==> src/rtl/digit_entry_controller.sv <==
// Multi-digit decimal operand entry driven by short/long press pulses, with
// serial BCD-to-binary conversion and a valid/ack handoff. Optional: CURSOR_BLINK_EN.
`timescale 1ns/1ps
module digit_entry_controller #(
   parameter int NUM_DIGITS = 4,
   parameter int VALUE_W    = 14,
   parameter int BLINK_HALF = 50
) (
   input  logic                          clk_db,
   input  logic                          rst,
   input  logic                          short_press,
   input  logic                          long_press,
   input  logic                          clear,
   input  logic                          operand_ack,
   output logic [4*NUM_DIGITS-1:0]       digits_bcd,
   output logic [$clog2(NUM_DIGITS)-1:0] cursor,
   output logic [VALUE_W-1:0]            operand,
   output logic                          operand_valid,
   output logic                          busy,
   output logic                          cursor_blink
);

   localparam int CUR_W = $clog2(NUM_DIGITS);
   localparam int IDX_W = $clog2(NUM_DIGITS + 1);

   typedef enum logic [1:0] {ENTRY, CONV, VALID} state_t;
   typedef logic [3:0] digit_t;

   if (NUM_DIGITS < 2 || NUM_DIGITS > 8) begin : g_bad_digits
      $error("NUM_DIGITS must be in 2..8");
   end
   if ((64'd1 << VALUE_W) < 64'(10 ** NUM_DIGITS)) begin : g_bad_width
      $error("VALUE_W too narrow for NUM_DIGITS decimal digits");
   end
   if (BLINK_HALF < 1) begin : g_bad_blink
      $error("BLINK_HALF must be at least 1");
   end

   state_t             state_q, state_d;
   digit_t             digits_q [NUM_DIGITS];
   digit_t             digits_d [NUM_DIGITS];
   logic [CUR_W-1:0]   cursor_q, cursor_d;
   logic [IDX_W-1:0]   idx_q, idx_d;
   logic [VALUE_W-1:0] acc_q, acc_d;
   logic [VALUE_W-1:0] operand_q, operand_d;
   logic               valid_q, valid_d;
   logic               busy_q;
   digit_t             conv_digit;
   logic [VALUE_W-1:0] acc_next;

   // NOTE: the digit file is a handful of flops, not a RAM, so it is reset
   // with everything else; only true memory arrays should skip reset.
   // NOTE: sequential state uses non-blocking assignments so every register
   // samples the pre-edge values regardless of statement order.
   always_ff @(posedge clk_db or posedge rst) begin
      if (rst) begin
         state_q   <= ENTRY;
         digits_q  <= '{default: '0};
         cursor_q  <= '0;
         idx_q     <= '0;
         acc_q     <= '0;
         operand_q <= '0;
         valid_q   <= 1'b0;
         busy_q    <= 1'b0;
      end else begin
         state_q   <= state_d;
         digits_q  <= digits_d;
         cursor_q  <= cursor_d;
         idx_q     <= idx_d;
         acc_q     <= acc_d;
         operand_q <= operand_d;
         valid_q   <= valid_d;
         busy_q    <= (state_d != ENTRY);
      end
   end

   // Multiply-by-ten as shift-and-add, truncated to the operand width.
   always_comb begin
      conv_digit = '0;
      for (int i = 0; i < NUM_DIGITS; i++) begin
         if (idx_q == IDX_W'(i)) conv_digit = digits_q[i];
      end
      acc_next = (acc_q << 3) + (acc_q << 1) + {{(VALUE_W-4){1'b0}}, conv_digit};
   end

   // NOTE: every target gets a hold-value default up front, so no path
   // through the case leaves a signal unassigned and no latch is inferred.
   always_comb begin
      state_d   = state_q;
      digits_d  = digits_q;
      cursor_d  = cursor_q;
      idx_d     = idx_q;
      acc_d     = acc_q;
      operand_d = operand_q;
      valid_d   = valid_q;
      if (clear) begin
         state_d  = ENTRY;
         digits_d = '{default: '0};
         cursor_d = '0;
         valid_d  = 1'b0;
      end else begin
         case (state_q)
            ENTRY: begin
               if (long_press) begin
                  if (cursor_q == CUR_W'(NUM_DIGITS - 1)) begin
                     state_d = CONV;
                     idx_d   = '0;
                     acc_d   = '0;
                  end else begin
                     cursor_d = cursor_q + CUR_W'(1);
                  end
               end else if (short_press) begin
                  for (int i = 0; i < NUM_DIGITS; i++) begin
                     if (cursor_q == CUR_W'(i))
                        digits_d[i] = (digits_q[i] == 4'd9) ? 4'd0 : digits_q[i] + 4'd1;
                  end
               end
            end
            CONV: begin
               // One extra cycle after the last digit publishes the result.
               if (idx_q == IDX_W'(NUM_DIGITS)) begin
                  operand_d = acc_q;
                  valid_d   = 1'b1;
                  state_d   = VALID;
               end else begin
                  acc_d = acc_next;
                  idx_d = idx_q + IDX_W'(1);
               end
            end
            VALID: begin
               if (operand_ack) begin
                  valid_d  = 1'b0;
                  digits_d = '{default: '0};
                  cursor_d = '0;
                  state_d  = ENTRY;
               end
            end
            default: state_d = ENTRY;
         endcase
      end
   end

   always_comb begin
      for (int i = 0; i < NUM_DIGITS; i++) begin
         digits_bcd[4*(NUM_DIGITS-1-i) +: 4] = digits_q[i];
      end
      cursor        = cursor_q;
      operand       = operand_q;
      operand_valid = valid_q;
      busy          = busy_q;
   end

`ifdef CURSOR_BLINK_EN
   localparam int CNT_W = $clog2(BLINK_HALF + 1);

   logic [CNT_W-1:0] blink_cnt_q, blink_cnt_d;
   logic             blink_q, blink_d;

   always_ff @(posedge clk_db or posedge rst) begin
      if (rst) begin
         blink_cnt_q <= '0;
         blink_q     <= 1'b1;
      end else begin
         blink_cnt_q <= blink_cnt_d;
         blink_q     <= blink_d;
      end
   end

   // Any user activity or leaving ENTRY restarts the blink with the digit shown.
   always_comb begin
      blink_cnt_d = blink_cnt_q + CNT_W'(1);
      blink_d     = blink_q;
      if (clear || state_q != ENTRY || short_press || long_press) begin
         blink_cnt_d = '0;
         blink_d     = 1'b1;
      end else if (blink_cnt_q == CNT_W'(BLINK_HALF - 1)) begin
         blink_cnt_d = '0;
         blink_d     = ~blink_q;
      end
   end

   assign cursor_blink = blink_q;
`else
   assign cursor_blink = 1'b1;
`endif

endmodule

==> config.mk <==
export PLATFORM = asap7
export DESIGN_NAME = digit_entry_controller
export DESIGN_NICKNAME = d
export VERILOG_FILES = /design/src/rtl/digit_entry_controller.sv
export SDC_FILE = /design/constraint.sdc
export NUM_CORES = 1
export LEC_CHECK = 0
export CORE_MARGIN = 2
export CORE_UTILIZATION = 60
export CORNER = BC
export CTS_BUF_LIST = BUFx8_ASAP7_75t_R
export CTS_CLUSTER_SIZE = 20
export DETAILED_ROUTE_END_ITERATION = 10
export DONT_BUFFER_PORTS = 1
export PLACE_DENSITY_LB_ADDON = 0.3
export SYNTH_ARGS = -nofsm -noshare
export SYNTH_HDL_FRONTEND = slang
export SYNTH_SLANG_ARGS = --single-unit
==> constraint.sdc <==
# times in ps, capacitances in fF
create_clock -name clk_db -period 400 [get_ports clk_db]
set_input_delay 20 -clock clk_db [delete_from_list [all_inputs] [get_ports clk_db]]
set_output_delay 20 -clock clk_db [all_outputs]
set_load 5 [all_outputs]
==> impl_metrics.json, run 1 <==
{
  "clk_latency_ps": 39,
  "antenna_cells": 0,
  "critPathKind": "reg -> reg",
  "drt-vias-per-instance": 7.122,
  "ys_types": 40,
  "cts.sinks": 53,
  "powerDensity_nw_per_um2": 12640,
  "synth_seq_area_share_pct": 36.41,
  "yosys_warnings": 1,
  "hold_path_class": "in -> reg",
  "synthTopCellsByArea": "DFFASRHQNx1, OA21x2, XNOR2x2, NAND2x1, INVx1",
  "ant_nets": 0,
  "port-buffer-count": 0,
  "grt_overflow": 0,
  "coreArea_um2": 87.25,
  "max_cap_viol_count": 0,
  "setup_tns_ps": 0,
  "clock.fmax_mhz": 2580,
  "path_clk_slew_ps": 17,
  "p_leak_nw": 31.22,
  "slew_headroom_pct": 54.85,
  "drtPass1Iterations": 4,
  "clock_path_buffers": 2,
  "yosys.area.top_type": "DFFASRHQNx1",
  "fp.dieW_um": 13.59,
  "htree_levels": 2,
  "grt_max_degree": 54,
  "status": "finished, final reports clean",
  "synth_seq_cells": 53,
  "synth_top_flop_cell": "DFFASRHQNx1",
  "dr_total_vias": 3789,
  "nNetsFinal": 472,
  "synthesis.area_um2": 55.19,
  "gp_congestion": 0.5806,
  "tightest_slew_ps": 144.5,
  "required_ps": 423,
  "ir_drop_v": 0.003807,
  "grt_pass1_vias": 3551,
  "synth_cells": 416,
  "io_pins": 41,
  "drt-total-wl_um": 1032,
  "cpPeakStageDelay_ps": 63,
  "hpwl_um": 782.5,
  "arrival_ps": 411,
  "fp.dieH_um": 13.59,
  "synthDominantCellAreaShare_pct": 36.41,
  "synth.most_common_cell": "INVx1",
  "num_rows": 34,
  "drt-initial-drc-count": 117,
  "wl_per_cell_um": 1.940,
  "synth_area_per_cell_um2": 0.1327,
  "yosys-top-cells-count": "INVx1, DFFASRHQNx1, OA21x2",
  "fin_hold_ws_ps": 1.681,
  "final-hold-violation-count": 0,
  "path_delay_family": "compound AO/OA/AOI/OAI gates",
  "cp_cell_sequence": "NAND2x1 -> OA211x2 -> OA21x2 -> FAx1 -> FAx1 -> FAx1 -> NOR2x1 -> AO22x1 -> AO22x2 -> AO21x2 -> AO32x1 -> XNOR2x1 -> OAI22x1",
  "cp-start-kind": "flop",
  "finalCritPeriodShare_pct": 96.91,
  "drv_slew": 0,
  "area_growth_syn_to_layout_pct": 7.345,
  "worst_clock_skew_ps": 3.497,
  "drc_errors": 0,
  "finalSetupViolCount": 0,
  "grt_setup_unrepaired": "false",
  "dieArea_um2": 184.7,
  "grt_pass1_wl_um": 1683,
  "cts_tree": "done",
  "fin_crit_ps": 387.6,
  "endpoint_kind": "flop",
  "cp_slowest_cell": "DFFASRHQNx1",
  "critPathBufInv": 0,
  "final_layout_size_suffix_gt1_share_pct": 28.88,
  "cts-root-buf": "BUFx8",
  "initial_utilization_pct": 63.25,
  "critPathMaxFanout": 8,
  "synthArstFlopShare_pct": 100.0,
  "post-cts-setup-buffers": 0,
  "numCtsBuffers": 5,
  "grtUsageTotal_pct": 6.894,
  "cp_common_cell": "FAx1"
}
-- sequential cells by signal (all words and copies together), names as in the netlist --
name,count
busy,1
acc_q,14
operand_valid,1
digits_bcd,16
operand,14
state_q,2
cursor,2
idx_q,3
-- kinds of logic after synthesis --
kind of cell,after synthesis,synth area share (%)
DFF,53,36.41
buffers and inverters,82,8.692
and+or+nand+nor,124,20.18
adders and majority gates,5,1.585
other,1,0.07926
AOI/OAI and AO/OA,121,24.17
xor gates and xnor gates,30,8.877
-- cells in the final DEF, fill, tap and decap left out, types with 2 or more instances in the layout --
master and instances:
INVx1 57, TIEHIx1 54, DFFASRHQNx1 53, OA21x2 38, NAND2x1 29, AO21x1 28, NOR2x1 23, AND3x1 20
AND2x2 19, XNOR2x2 18, OR2x2 13, OA211x2 11, AO32x1 10, OR3x1 9, OAI22x1 8, AO22x1 8
BUFx3 7, OAI21x1 6, XNOR2x1 6, XOR2x2 6, OR4x1 5, BUFx8 5, AOI21x1 4, INVx2 3
AO22x2 3, FAx1 3, BUFx2 3, INVx4 2, MAJx2 2, AND4x1 2
-- report_power, final --
group | total [mW] | internal, mW | switching (mW)
Clock | 0.128 | 0.0601 | 0.0677
Sequential | 0.264 | 0.203 | 0.0615
Combinational | 0.357 | 0.166 | 0.190
Total | 0.749 | 0.429 | 0.320
-- cell type report --
type | instances | area (um2)
clock buffers | 5 | 0.8748
clock inverters | 3 | 0.2041
fillers | 468 | 28.01
inverters | 59 | 2.639
multi-input cells | 280 | 30.25
flip-flops and latches | 53 | 20.09
well taps | 68 | 1.983
tie cells | 54 | 2.362
repair buffers | 10 | 0.8311
-- repair_timing --
item	4_1_cts	5_1_grt
gates resized for setup	0	0
endpoints found under the hold margin	3	0
hold buffers	3	0
-- final timing paths --
check / startpoint / endpoint / slack (ps) / cells after the start
worst max register to register: idx_q[1]$_DFFE_PP0P_ / acc_q[13]$_DFFE_PP0P_ / 12 / 13
max in group asynchronous: rst / acc_q[5]$_DFFE_PP0P_ / 364 / 2
worst max-delay path: idx_q[1]$_DFFE_PP0P_ / acc_q[13]$_DFFE_PP0P_ / 12 / 13
worst min-delay path: clear / cursor[1]$_DFFE_PP0P_ / 2 / 2
min in group asynchronous: rst / operand[0]$_DFFE_PP0P_ / 2 / 2
worst min register to register: acc_q[13]$_DFFE_PP0P_ / acc_q[13]$_DFFE_PP0P_ / 41 / 1
-- through the flow --
stage          util (%)  instance area, um2  power, mW  instances  worst slack (ps)
6_report          67.90               59.24     0.7487        532             12.37
5_1_grt           67.90               59.24     0.7740        532            0.6467
4_1_cts           67.90               59.24     0.7504        532             14.48
3_5_place_dp      66.41               57.94     0.6230        521             18.62
3_3_place_gp      66.41               57.94     0.6184        521             25.64
2_1_floorplan         -               57.50     0.5958        469             19.71
-- metal layers --
metal | GRT usage, % | vias to the layer above | wire, um
M3 | 14.19 | 272 | 518
M4 | 2.761 | 25 | 126
M1 | - | 1419 | -
M5 | 1.380 | 0 | 23
M7 | 0 | - | 0
M2 | 15.15 | 2073 | 363
M6 | 0 | 0 | 0
(Power assumes the default switching activity.)
==> run 2, diff against run 1 <==
--- a/config.mk
+++ b/config.mk
@@ -5,6 +5,7 @@
 export SDC_FILE = /design/constraint.sdc
 export NUM_CORES = 1
 export LEC_CHECK = 0
+export CORE_ASPECT_RATIO = 1.2
 export CORE_MARGIN = 2
 export CORE_UTILIZATION = 60
 export CORNER = BC
==> impl_metrics.json, run 2 (synthesized netlist as in run 1, its figures left out) <==
{
  "tightest_slew_ps": 154.0,
  "cp-start-kind": "flop",
  "dieArea_um2": 185.0,
  "clk_latency_ps": 39,
  "path_clk_slew_ps": 16,
  "gp_congestion": 0.5850,
  "area_growth_syn_to_layout_pct": 7.636,
  "finalCritPeriodShare_pct": 94.25,
  "clock_path_buffers": 2,
  "port-buffer-count": 0,
  "drt-vias-per-instance": 7.078,
  "numCtsBuffers": 5,
  "busiest_layer": "M3",
  "final_common_cell": "INVx1",
  "fin_crit_ps": 377.0,
  "ant_nets": 0,
  "dr_total_vias": 3808,
  "arrival_ps": 400,
  "powerDensity_nw_per_um2": 12660,
  "finalSetupViolCount": 0,
  "cts_tree": "done",
  "ir_drop_v": 0.003588,
  "worst_clock_skew_ps": 3.035,
  "num_rows": 38,
  "multiInputGateArea_um2": 30.25,
  "critPathMaxFanout": 8,
  "largest_reg_flops": 16,
  "status": "finished, violations left",
  "grt_max_degree": 54,
  "grt_pass1_vias": 3515,
  "nNetsFinal": 471,
  "post_cts_resize_count": 0,
  "required_ps": 423,
  "initial_utilization_pct": 61.87,
  "drt-total-wl_um": 1062,
  "path_delay_family": "compound AO/OA/AOI/OAI gates",
  "slew_headroom_pct": 51.89,
  "grt_pass1_wl_um": 1718,
  "ctsHoldBuffers": 3,
  "cts.sinks": 53,
  "cts-root-buf": "BUFx8",
  "regArea_um2": 20.09,
  "m2_usage_pct": 13.33,
  "final_layout_size_suffix_gt1_share_pct": 28.35,
  "drtPass1Iterations": 4,
  "violations": "hold timing",
  "critPathKind": "reg -> reg",
  "use_m4_pct": 2.672,
  "cp_cell_sequence": "NAND2x1 -> OA211x2 -> OA21x2 -> FAx1 -> FAx1 -> FAx1 -> NOR2x1 -> AO22x1 -> AO22x2 -> AO21x2 -> AO32x1 -> XNOR2x1 -> OAI22x1",
  "final-hold-violation-count": 9,
  "grt_overflow": 0,
  "post-cts-setup-buffers": 0,
  "drt-initial-drc-count": 148,
  "io_pins": 41,
  "wl_per_cell_um": 1.974,
  "hold_path_class": "in -> async",
  "grt_util_m3_pct": 15.98,
  "p_leak_nw": 31.20,
  "drc_errors": 0,
  "endpoint_kind": "flop",
  "cp_slowest_cell": "DFFASRHQNx1",
  "fp.dieH_um": 14.51,
  "coreArea_um2": 89.20,
  "critPathBufInv": 0,
  "setup_tns_ps": 0,
  "hpwl_um": 789.4,
  "fillers": 509,
  "grtUsageTotal_pct": 6.969,
  "cpPeakStageDelay_ps": 62,
  "grt_setup_unrepaired": "false",
  "mostFrequentLayoutCells": "INVx1, TIEHIx1, DFFASRHQNx1",
  "cp_common_cell": "FAx1",
  "fin_hold_ws_ps": -2.006,
  "htree_levels": 2,
  "clock.fmax_mhz": 2652,
  "drv_slew": 0,
  "antenna_cells": 0,
  "fp.dieW_um": 12.75,
  "max_cap_viol_count": 0
}
run 2: cell count changes in the layout (fill, tap and decap cells not counted):
cell	before	now
INVx2	3	1
BUFx3	7	6
BUFx8	5	6
INVx1	57	58
INVx4	2	1
run 2: path summary, 6_finish.rpt:
path | end | cells past startpoint | from | slack (ps)
worst max-delay path | acc_q[13]$_DFFE_PP0P_ | 13 | idx_q[1]$_DFFE_PP0P_ | 23
min in group clk_db | cursor[1]$_DFFE_PP0P_ | 2 | clear | 2
worst min-delay path | state_q[0]$_DFF_PP0_ | 2 | rst | -2
worst max register to register | acc_q[13]$_DFFE_PP0P_ | 13 | idx_q[1]$_DFFE_PP0P_ | 23
max in group asynchronous | acc_q[10]$_DFFE_PP0P_ | 2 | rst | 363
worst min register to register | acc_q[13]$_DFFE_PP0P_ | 1 | acc_q[13]$_DFFE_PP0P_ | 43
run 2: final cells by class:
cell class / count / share of cell area, %
clock buffers: 6 / 1.767
flip-flops and latches: 53 / 33.82
repair buffers: 9 / 1.252
clock inverters: 1 / 0.07364
inverters: 59 / 4.443
multi-input cells: 280 / 50.93
well taps: 76 / 3.731
tie cells: 54 / 3.976
run 2: power breakdown:
part           leakage [nW]  internal (mW)  switching (mW)
combinational          24.6          0.164           0.186
clock                 0.930         0.0688          0.0647
sequential             5.71          0.203          0.0661
run 2: stage by stage:
step	total power, mW	instances	util (%)	setup WS (ps)	area (um2)
detailed placement	0.6208	528	65.12	26.70	58.09
finish	0.7518	538	66.59	22.98	59.40
floorplan	0.5958	469	-	19.71	57.50
CTS	0.7527	538	66.59	23.32	59.40
global route	0.7761	538	66.59	8.079	59.40
global placement	0.6158	528	65.12	35.70	58.09
run 2: metal layers:
metal | vias to the layer above | wire [um]
M7 | - | 0
M6 | 0 | 0
M5 | 0 | 27
M4 | 31 | 111
M3 | 242 | 588
M2 | 2120 | 334
M1 | 1415 | -
==> run 3, diff against run 2 <==
--- a/config.mk
+++ b/config.mk
@@ -7,7 +7,7 @@
 export LEC_CHECK = 0
 export CORE_ASPECT_RATIO = 1.2
 export CORE_MARGIN = 2
-export CORE_UTILIZATION = 60
+export CORE_UTILIZATION = 30
 export CORNER = BC
 export CTS_BUF_LIST = BUFx8_ASAP7_75t_R
 export CTS_CLUSTER_SIZE = 20
==> impl_metrics.json, run 3 (synthesized netlist as in run 1, its figures left out) <==
{
  "status": "finished, final reports clean",
  "fin_crit_ps": 377.5,
  "grt_setup_unrepaired": "false",
  "cts.sinks": 53,
  "nNetsFinal": 473,
  "required_ps": 424,
  "powerDensity_nw_per_um2": 12520,
  "endpoint_kind": "flop",
  "gp_congestion": 0.5460,
  "area_growth_syn_to_layout_pct": 9.750,
  "numCtsBuffers": 5,
  "path_clk_slew_ps": 16,
  "mostFrequentLayoutCells": "INVx1, TIEHIx1, DFFASRHQNx1",
  "arrival_ps": 401,
  "dieArea_um2": 308.9,
  "max_cap_viol_count": 0,
  "slew_headroom_pct": 36.50,
  "setup_tns_ps": 0,
  "drv_slew": 0,
  "clock.fmax_mhz": 2649,
  "initial_utilization_pct": 30.74,
  "cts_tree": "done",
  "setup_slack_ps": 22.53,
  "drc_errors": 0,
  "pre_cts_ws_ps": 27.26,
  "hpwl_um": 884.4,
  "final_layout_size_suffix_gt1_share_pct": 28.82,
  "drt-total-wl_um": 1152,
  "post-cts-setup-buffers": 0,
  "post_cts_resize_count": 0,
  "port-buffer-count": 0,
  "io_pins": 41,
  "critPathKind": "reg -> reg",
  "clk_latency_ps": 39,
  "grtUsageTotal_pct": 4.637,
  "num_rows": 54,
  "hold_path_class": "in -> reg",
  "grt_pass1_wl_um": 1846,
  "finalCritPeriodShare_pct": 94.37,
  "ir_drop_v": 0.002874,
  "drtPass1Iterations": 4,
  "placed_area_um2": 59.11,
  "antenna_cells": 0,
  "grt_max_degree": 33,
  "place_inst": 561,
  "cts-root-buf": "BUFx8",
  "final_cells": 573,
  "final-hold-violation-count": 0,
  "grt_pass1_vias": 3589,
  "largest_reg_flops": 16,
  "grt_overflow": 0,
  "fp.dieW_um": 16.38,
  "htree_levels": 2,
  "final_common_cell": "INVx1",
  "fillers": 890,
  "final_area_um2": 60.57,
  "critPathMaxFanout": 7,
  "fp.dieH_um": 18.86,
  "dr_total_vias": 3785,
  "drt-initial-drc-count": 90,
  "coreArea_um2": 179.5,
  "tightest_slew_ps": 203.2,
  "finalSetupViolCount": 0,
  "p_leak_nw": 31.35,
  "wl_per_cell_um": 2.010,
  "cp-start-kind": "flop",
  "worst_clock_skew_ps": 2.981,
  "ant_nets": 0,
  "clock_path_buffers": 2,
  "ctsHoldBuffers": 4,
  "drt-vias-per-instance": 6.606
}
## run 3: stage by stage
step	util (%)	hold WS, ps	total power, mW
CTS	33.74	1.340	0.7648
global placement	32.93	29.21	0.6238
floorplan	-	27.97	0.5958
detailed placement	32.93	29.81	0.6261
global route	33.74	1.240	0.7890
finish	33.74	1.977	0.7583
## run 3: layout make-up
| type | count | area, um2 | share of cell area [%] |
|---|---|---|---|
| tie | 54 | 2.362 | 3.900 |
| multi-input combinational | 280 | 30.25 | 49.95 |
| tap | 108 | 3.149 | 5.200 |
| sequential | 53 | 20.09 | 33.17 |
| clock buffer | 6 | 1.050 | 1.733 |
| clock inverter | 2 | 0.1166 | 0.1926 |
| inverter | 59 | 2.639 | 4.357 |
| timing repair buffer | 11 | 0.9040 | 1.493 |
## run 3: critical path, stage by stage (launching register included)
cell	delay, ps
DFFASRHQNx1	44
INVx1	20
OA211x2	35
OA21x2	19
FAx1	47
FAx1	33
FAx1	31
NOR2x1	14
AO22x1	24
AO22x2	20
AO21x2	20
AO32x1	24
XNOR2x1	17
OAI22x1	11
## run 3: path summary, 6_finish.rpt
kind / startpoint / endpoint / slack, ps / cells after the start
max: idx_q[0]$_DFFE_PP0P_ / acc_q[13]$_DFFE_PP0P_ / 23 / 13
max in group asynchronous: rst / acc_q[9]$_DFFE_PP0P_ / 291 / 2
max reg2reg: idx_q[0]$_DFFE_PP0P_ / acc_q[13]$_DFFE_PP0P_ / 23 / 13
min reg2reg: acc_q[13]$_DFFE_PP0P_ / acc_q[13]$_DFFE_PP0P_ / 41 / 1
min: clear / state_q[1]$_DFF_PP0_ / 2 / 3
min in group asynchronous: rst / operand[3]$_DFFE_PP0P_ / 22 / 1
## run 3: per-layer routing
metal  wire length (um)  up-vias  track usage, %
M7                    0        -               0
M6                    0        0               0
M5                   26        0           1.258
M4                  101       30           2.079
M3                  633      185           10.16
M2                  392     2151           8.926
M1                    -     1419               -
## run 3: power breakdown
group | switching, mW | internal (mW)
Sequential | 0.0609 | 0.203
Combinational | 0.191 | 0.166
Clock | 0.0668 | 0.0699
Total | 0.319 | 0.439
